===== config.mk =====
export PLATFORM = ihp-sg13g2
export DESIGN_NAME = sram_march_tester
export DESIGN_NICKNAME = d
export VERILOG_FILES = /design/src/rtl/sram_march_tester_pkg.sv /design/src/rtl/sram_req_handshake.sv /design/src/rtl/sram_march_tester.sv
export SDC_FILE = /design/constraint.sdc
export NUM_CORES = 1
export LEC_CHECK = 0
export ABC_AREA = 1
export BUFFER_PORTS_ARGS = -buffer_cell sg13g2_buf_1
export CORE_ASPECT_RATIO = 2
export CORE_MARGIN = 24
export CORE_UTILIZATION = 40
export CTS_CLUSTER_DIAMETER = 30
export CTS_CLUSTER_SIZE = 5
export DETAILED_ROUTE_END_ITERATION = 12
export PLACE_DENSITY = 0.68
export SYNTH_ARGS = -nofsm -noshare
export SYNTH_HDL_FRONTEND = slang
export SYNTH_SLANG_ARGS = --single-unit

===== constraint.sdc =====
create_clock -name clk -period 1.95 [get_ports clk]
set_input_delay 0.195 -clock clk [delete_from_list [all_inputs] [get_ports clk]]
set_output_delay 0.195 -clock clk [all_outputs]
set_load 0.05 [all_outputs]

===== src/rtl/sram_march_tester_pkg.sv =====
// Shared definitions for the SRAM march tester: FSM state encodings and default pattern seed.
package sram_march_tester_pkg;

  typedef enum logic [2:0] {
    ST_IDLE,
    ST_WAIT_INIT,
    ST_WRITE,
    ST_READ,
    ST_FINISH
  } tester_state_t;

  localparam logic [15:0] DEFAULT_SEED = 16'h650F;

endpackage


===== src/rtl/sram_req_handshake.sv =====
// Request/busy handshake toward the SPI SRAM encoder; pulses xfer_done on the busy 1->0 edge.
module sram_req_handshake (
  input  logic clk,
  input  logic reset_n,
  input  logic go,
  input  logic busy,
  output logic request,
  output logic xfer_done
);

  logic was_busy;

  // Completion is the first cycle busy is low again after having been seen high.
  assign xfer_done = request && was_busy && !busy;

  always_ff @(posedge clk or negedge reset_n) begin
    if (!reset_n) begin
      request  <= 1'b0;
      was_busy <= 1'b0;
    end else if (!request) begin
      was_busy <= 1'b0;
      if (go) request <= 1'b1;
    end else begin
      if (busy) was_busy <= 1'b1;
      if (xfer_done) request <= 1'b0;
    end
  end

endmodule


===== src/rtl/sram_march_tester.sv =====
// Write-then-read-back memory test sequencer driving the SPI SRAM encoder request side.
module sram_march_tester
  import sram_march_tester_pkg::*;
#(
  parameter int                       WORD_WIDTH    = 16,
  parameter int                       ADDRESS_WIDTH = 16,
  parameter logic [ADDRESS_WIDTH-1:0] ADDR_FIRST    = '0,
  parameter logic [ADDRESS_WIDTH-1:0] ADDR_LAST     = '1,
  parameter logic [15:0]              SEED          = DEFAULT_SEED
) (
  input  logic                     clk,
  input  logic                     reset_n,
  input  logic                     start,
  input  logic                     stop_on_error,
  output logic                     request,
  output logic                     write_enable,
  output logic [ADDRESS_WIDTH-1:0] address,
  output logic [WORD_WIDTH-1:0]    data_out,
  input  logic                     busy,
  input  logic                     initialized,
  input  logic [WORD_WIDTH-1:0]    data_in,
  output logic                     running,
  output logic                     done,
  output logic                     pass,
  output logic [15:0]              error_count,
  output logic [ADDRESS_WIDTH-1:0] fail_address,
  output logic [WORD_WIDTH-1:0]    fail_expected,
  output logic [WORD_WIDTH-1:0]    fail_actual
);

  function automatic logic [WORD_WIDTH-1:0] pat(input logic [ADDRESS_WIDTH-1:0] a);
    return WORD_WIDTH'(a) ^ WORD_WIDTH'(SEED);
  endfunction

  tester_state_t           state;
  logic                    go, xfer_done;
  logic                    stop_q, miscmp, captured;
  logic [WORD_WIDTH-1:0]   expected;
  logic                    mismatch;

  assign expected = pat(address);
  assign mismatch = (data_in != expected);
  // Address/data settle while request is low; the handshake raises request the next cycle.
  assign go       = (state == ST_WRITE) || (state == ST_READ);

  sram_req_handshake u_hs (
    .clk       (clk),
    .reset_n   (reset_n),
    .go        (go),
    .busy      (busy),
    .request   (request),
    .xfer_done (xfer_done)
  );

  always_ff @(posedge clk or negedge reset_n) begin
    if (!reset_n) begin
      state         <= ST_IDLE;
      address       <= ADDR_FIRST;
      write_enable  <= 1'b0;
      data_out      <= '0;
      running       <= 1'b0;
      done          <= 1'b0;
      pass          <= 1'b0;
      error_count   <= '0;
      fail_address  <= '0;
      fail_expected <= '0;
      fail_actual   <= '0;
      stop_q        <= 1'b0;
      miscmp        <= 1'b0;
      captured      <= 1'b0;
    end else begin
      miscmp <= 1'b0;
      if (miscmp && error_count != 16'hFFFF) error_count <= error_count + 16'd1;
      case (state)
        ST_IDLE: begin
          if (start) begin
            state         <= ST_WAIT_INIT;
            running       <= 1'b1;
            done          <= 1'b0;
            pass          <= 1'b0;
            error_count   <= '0;
            fail_address  <= '0;
            fail_expected <= '0;
            fail_actual   <= '0;
            captured      <= 1'b0;
            stop_q        <= stop_on_error;
          end
        end
        ST_WAIT_INIT: begin
          if (initialized && !busy) begin
            state        <= ST_WRITE;
            address      <= ADDR_FIRST;
            write_enable <= 1'b1;
            data_out     <= pat(ADDR_FIRST);
          end
        end
        ST_WRITE: begin
          if (xfer_done) begin
            if (address == ADDR_LAST) begin
              state        <= ST_READ;
              address      <= ADDR_FIRST;
              write_enable <= 1'b0;
              data_out     <= '0;
            end else begin
              address  <= address + 1'b1;
              data_out <= pat(address + 1'b1);
            end
          end
        end
        ST_READ: begin
          if (xfer_done) begin
            if (mismatch) begin
              miscmp <= 1'b1;
              if (!captured) begin
                captured      <= 1'b1;
                fail_address  <= address;
                fail_expected <= expected;
                fail_actual   <= data_in;
              end
            end
            // Compare against the last address before incrementing, so an all-ones window never wraps.
            if ((mismatch && stop_q) || address == ADDR_LAST) state <= ST_FINISH;
            else address <= address + 1'b1;
          end
        end
        ST_FINISH: begin
          done    <= 1'b1;
          pass    <= !captured;
          running <= 1'b0;
          state   <= ST_IDLE;
        end
        default: state <= ST_IDLE;
      endcase
    end
  end

endmodule

# [Yosys cells after proc, flatten, opt, wreduce, memory -nomap -nowiden]
# Cells that the tools add are included.
[word_totals] regBits=108 latch_bits=0 ramBits=0 romBits=0 out_inout_bits=101 n_memories=0
[op_classes] addsub=2 multipliers=0 n_div=0 n_lt_le_gt_ge=0 n_eq_ne=17 shift=0 muxes=53 bitwise_logic=2 n_reduce_logical=22
[ops] op="$mux W16" n=21
[ops] op="$pmux W16 S2" n=4
[ops] op="$pmux W16 S3" n=1
[ops] op="$add A16 B1 Y16 const B" n=2
[ops] op="$mux W3" n=6
[ops] op="$eq A16 B16 Y1 const B" n=1
[ops] op="$ne A16 B16 Y1" n=1
[ops] op="$ne A16 B16 Y1 const B" n=1
[ops] op="$not A8 Y8" n=2
[ops] op="$mux W1" n=15
[ops] op="$ne A2 B2 Y1 const B" n=6
[ops] op="$pmux W3 S4" n=1
[ops] op="$pmux W1 S2" n=5
[ops] op="$reduce_and A5 Y1" n=2
[ops] op="$ne A2 B1 Y1 const B" n=4
[ops] op="$reduce_and A4 Y1" n=2
[ops] op="$eq A3 B2 Y1 const B" n=2
[ops] op="$reduce_and A6 Y1" n=1
[ops] op="$reduce_bool A2 Y1" n=3
[ops] op="$logic_and A1 B1 Y1" n=5
[ops] op="$reduce_and A2 Y1" n=2
[ops] op="$eq A3 B1 Y1 const B" n=1
[ops] op="$eq A3 B3 Y1 const B" n=1
[ops] op="$logic_not A3 Y1" n=1
[ops] op="4 further kinds" n=6

# [Logic depth before layout (Yosys ltp)]
[depth] ltp_word=7 depth_mapped=15 ltp_nobuf=12

# [By module]
# From an unflattened synthesis, not the netlist that was laid out.
[hier_totals] hier_cells=544 hier_area_um2=8545.4
[by_module_without_submodules] mod="sram_march_tester" instances=1 cells_per_inst=534 area_each_um2=8373.0 seq_area_each_um2=4800.9
[by_module_without_submodules] mod="sram_req_handshake" instances=1 cells_per_inst=10 area_each_um2=172.4 seq_area_each_um2=98.0

# [Worst setup path after synthesis]
# No wires, ideal clock.
[synth_path] kind="register to register" from="register address[0]" to="register address[9]" t_arrival_ns=1.821 t_required_ns=1.830 path_slack_ns=0.009 stages_incl_launch_ff=16 n_path_buf=3 path_cell_list="dfrbpq_1 > buf_8 > nand2_2 > nor3_2 > nand4_1 > nor3_2 > nand4_1 > nor3_2 > nand3_1 > buf_2 > nand2_2 > nand2_2 > nand2_2 > buf_8 > nand2_2 > nand2_1"
[synth_between] elab_chain_cells=6 elab_cells_between_ends=13
[synth_lines] element="from (decl)" line="sram_march_tester.sv:17" text="output logic [ADDRESS_WIDTH-1:0] address,"
[synth_lines] element="from (signal assigned)" line="sram_march_tester.sv:105" text="address <= address + 1'b1;"
[synth_lines] element="from (signal assigned)" line="sram_march_tester.sv:123" text="else address <= address + 1'b1;"
[synth_lines] element="branches (longest 6 deep; another with $add A16 B1 Y16)"
# Parallel ways; which one is timed is not known. The select of a mux whose other input is x is not followed.
# A chain may end at the register's enable or synchronous reset.

# [Worst setup path after layout]
[layout_path] from="register address[0]" to="register address[15]"
# Same word-level chain as after synthesis.

==> impl_metrics.toml <==
[route]
drt_first_iter_violations = 227
post_drt_via_cell_ratio = 5.695
metal4_length_um = 598
wirelength_um = 19860
wl_per_cell_um = 27.17
via_count = 4163
metal3_length_um = 8840
post-route-drc-count = 0
first_pass_iters = 4
antenna_left = 0
metal2_length_um = 10420

[power_and_ir_drop]
p_sw_share_pct = 29.76
internal-power_uw = 4969
power_frac_clock_pct = 26.2
leakagePower_uw = 0.7102
power_per_cell_area_mw_per_mm2 = 672.0
seq_power_share_pct = 47.7
comb_power_share_pct = 26.1
net-switching-power_uw = 2106
max-vdd-ir-drop_v = 0.007384

[die]
die_h_um = 255.1
rows = 54
die_width_um = 151.6
effective_utilization_at_floorplan_pct = 40.73
io_pins = 123
dieArea_mm2 = 0.03867
core_area_mm2 = 0.02107
count_of_inserted_tapcells = 0

[yosys]
synth_flop_cell = "dfrbpq_1"
synth_seq_cells = 100
synth_sequential_area_ratio_pct = 57.10
synth.avg_cell_area_um2 = 15.66
syn-num-nets = 570
synth_area_mm2 = 0.008580
synth_cells = 548
synth.distinct_cells = 26
yosysWarningCount = 1

[critical_path]
critical_path_required_ps = 2120
cp-end-kind = "flop"
crit_path_end = "address[15]"
worstRegToRegCells = 13
worst-r2r-setup-slack_ps = 220
path_max_fanout = 7
startpoint = "address[0]"
worst_path_largest_cell_delay_ps = 190
cp.buffers_inverters = 2
critical_path.cell_chain = "nand2_2 > nor3_2 > nand4_1 > nor3_2 > nand4_1 > nor3_2 > nand3_1 > buf_1 > buf_1 > nand2_1 > nor2_1 > nand3_1 > nand2_1"
critical_path.top_delay_family = "simple AND/OR/NAND/NOR gates"
r2r-start = "address[0]"
worst_setup_path_start_kind = "flop"
cpMostUsedCell = "nor3_2"
crit_arrival_ps = 1910
critical_path_class = "flop to flop"
cpMaxStageDelayCell = "dfrbpq_1"
worstSetupPathDepth = 13
worstReg2RegEnd = "address[15]"

[clocking]
h-tree-depth = 4
clockRootBuffer = "buf_8"
cts_hold_buffers = 0
cts.sink_count = 100
cts.reportedPaths.clkPinSlew_ps = 30
cts-root-to-sink-buffers = 2
insertion_delay_to_the_later_sink_of_the_worst_skew_pair_ps = 310
cts_made_buffers = 17
tritoncts = "done"

[global_routing]
gr-usage-all-layers_pct = 7.144
grt_max_degree = 17
grt_antenna_before_repair = 0
vias_in_the_first_global_route = 4241
grt.overflow.total = 0
first_pass_grt_wire_length_um = 30560

[worst_hold_path]
min-delay-path-class = "input port to flop"

[place]
detailedPlacementHpwl_um = 16390
dp_cells = 700
placed_area_mm2 = 0.009673
place.port_buffers = 122
place_congestion = 0.5481

[status]
outcome = "complete, but fails checks"
failed_checks = "fanout limit"

[sta]
final-setup-viol-count = 0
fin_crit_sh_pct = 88.95
setup_total_negative_slack_ps = 0
min_period_ps = 1735
report.final.slew_viol_count = 0
rsz_0062_raised_after_global_routing = "no"
worst_slew_margin_rel_pct = 87.16
clock_skew_ps = 13.87
worst_slew_pin_slew_ps = 322.0
drv_fanout = 1
final-hold-violation-count = 0
fmax_ghz = 0.5765

[finish]
n_antenna_cell = 0
layout.nets = 743
syn2layout_area_growth_pct = 22.71
final_non_filler_cell_area_mm2 = 0.01053
non_filler_cells_final = 731
post_route_cells_drive_above_1_share_pct = 5.882

[job]
cap_viol_max_count = 0
[registers in the layout, indices dropped and copies added, names as in the netlist]
signal         count
fail_actual       16
miscmp             1
u_hs.was_busy      1
done               1
running            1
fail_expected      8
fail_address      16
u_hs.request       1
captured           1
write_enable       1
address           16
error_count       16
stop_q             1
pass               1
state              3
data_out          16
[final cells by class]
| type | count | area (um^2) |
|---|---|---|
| Multi-Input combinational cell | 336 | 2968 |
| Clock buffer | 17 | 749.3 |
| Inverter | 82 | 446.3 |
| Sequential cell | 100 | 4899 |
| Fill cell | 1243 | 10540 |
| Timing Repair Buffer | 184 | 1401 |
| Clock inverter | 12 | 65.32 |
[how the worst min path moves through the flow]
stage / start / to / slack [ps] / cells past startpoint
after floorplan: captured / pass / 260 / 1
after global placement: fail_expected[1] / fail_expected[1] / 280 / 2
after detailed placement: fail_expected[3] / fail_expected[3] / 280 / 2
after CTS: data_in[2] / fail_actual[2] / 70 / 3
after global routing: stop_on_error / stop_q / 70 / 2
final: data_in[7] / fail_actual[7] / 90 / 3
[synthesized netlist by cell type (2+ instances only)]
| master | n | area [um^2] |
|---|---|---|
| xor2_1 | 3 | 43.55 |
| buf_1 | 25 | 181.4 |
| nand4_1 | 6 | 65.32 |
| dfrbpq_1 | 100 | 4899 |
| nand2_1 | 110 | 798.3 |
| nor3_1 | 23 | 208.7 |
| nand2_2 | 14 | 152.4 |
| a22oi_1 | 11 | 119.3 |
| nor2_1 | 48 | 348.4 |
| xnor2_1 | 15 | 217.7 |
| nand3_1 | 24 | 217.7 |
| buf_2 | 2 | 18.14 |
| and2_1 | 5 | 45.36 |
| a21oi_1 | 8 | 72.58 |
| nor3_2 | 3 | 48.99 |
| nor2b_1 | 2 | 18.14 |
| o21ai_1 | 57 | 517.1 |
| inv_1 | 82 | 446.3 |
| buf_8 | 3 | 70.76 |
[per-layer routing]
layer	part of all wire (%)	vias to the layer above	track usage [%]
Metal1	-	2175	-
Metal2	52	1907	18.47
Metal3	45	81	10.97
Metal4	3.0	0	0
Metal5	0	-	0
[worst reg2reg max path, stage by stage (launching register included)]
cell and delay [ps]:
dfrbpq_1 190, nand2_2 80, nor3_2 110, nand4_1 180
nor3_2 110, nand4_1 160, nor3_2 110, nand3_1 140
buf_1 150, buf_1 140, nand2_1 80, nor2_1 40
nand3_1 40, nand2_1 60
[per-stage QoR]
| step | utilization [%] | worst slack (ps) | hold WS (ps) | power (uW) |
|---|---|---|---|---|
| finish | 49.98 | 215.5 | 90.24 | 7076 |
| global route | 49.98 | 8.997 | 65.10 | 7398 |
| CTS | 49.78 | 85.52 | 71.47 | 7095 |
| detailed placement | 45.92 | 107.3 | 279.7 | 5222 |
| global placement | 45.92 | 156.3 | 275.9 | 5181 |
| floorplan | - | 8.825 | 257.8 | 4673 |
[timing repair]
item | 4_1_cts | 5_1_grt
hold endpoints to repair | 0 | 0
setup buffers | 0 | 2
gates resized for setup | 0 | 1
setup endpoints to repair | 0 | 35
[layout by cell type, fill, tap and decap left out, drive strengths merged]
cell and instances:
a21o 1, a21oi 8, a221oi 1, a22oi 11, and2 5, and3 1, buf 201, dfrbpq 100
inv 94, mux2 1, nand2 124, nand2b 1, nand3 24, nand3b 1, nand4 6, nor2 48
nor2b 2, nor3 26, nor4 1, o21ai 57, xnor2 15, xor2 3
[cell families after synthesis]
| group | share of synthesized area (%) |
|---|---|
| and+or+nand+nor | 22.71 |
| DFF | 57.10 |
| muxes | 0.2115 |
| AOI/OAI and AO/OA | 8.581 |
| xor gates and xnor gates | 3.045 |
| buffers and inverters | 8.353 |
[power by group through the flow]
stage / combinational, uW / clock (uW) / sequential, uW
after floorplan: 821 / 0 / 3850
after global placement: 1790 / 0 / 3390
after detailed placement: 1820 / 0 / 3400
after CTS: 1830 / 1880 / 3380
after global routing: 2030 / 1960 / 3400
final: 1840 / 1860 / 3380
Note: power is estimated with default switching activity, not from simulation.
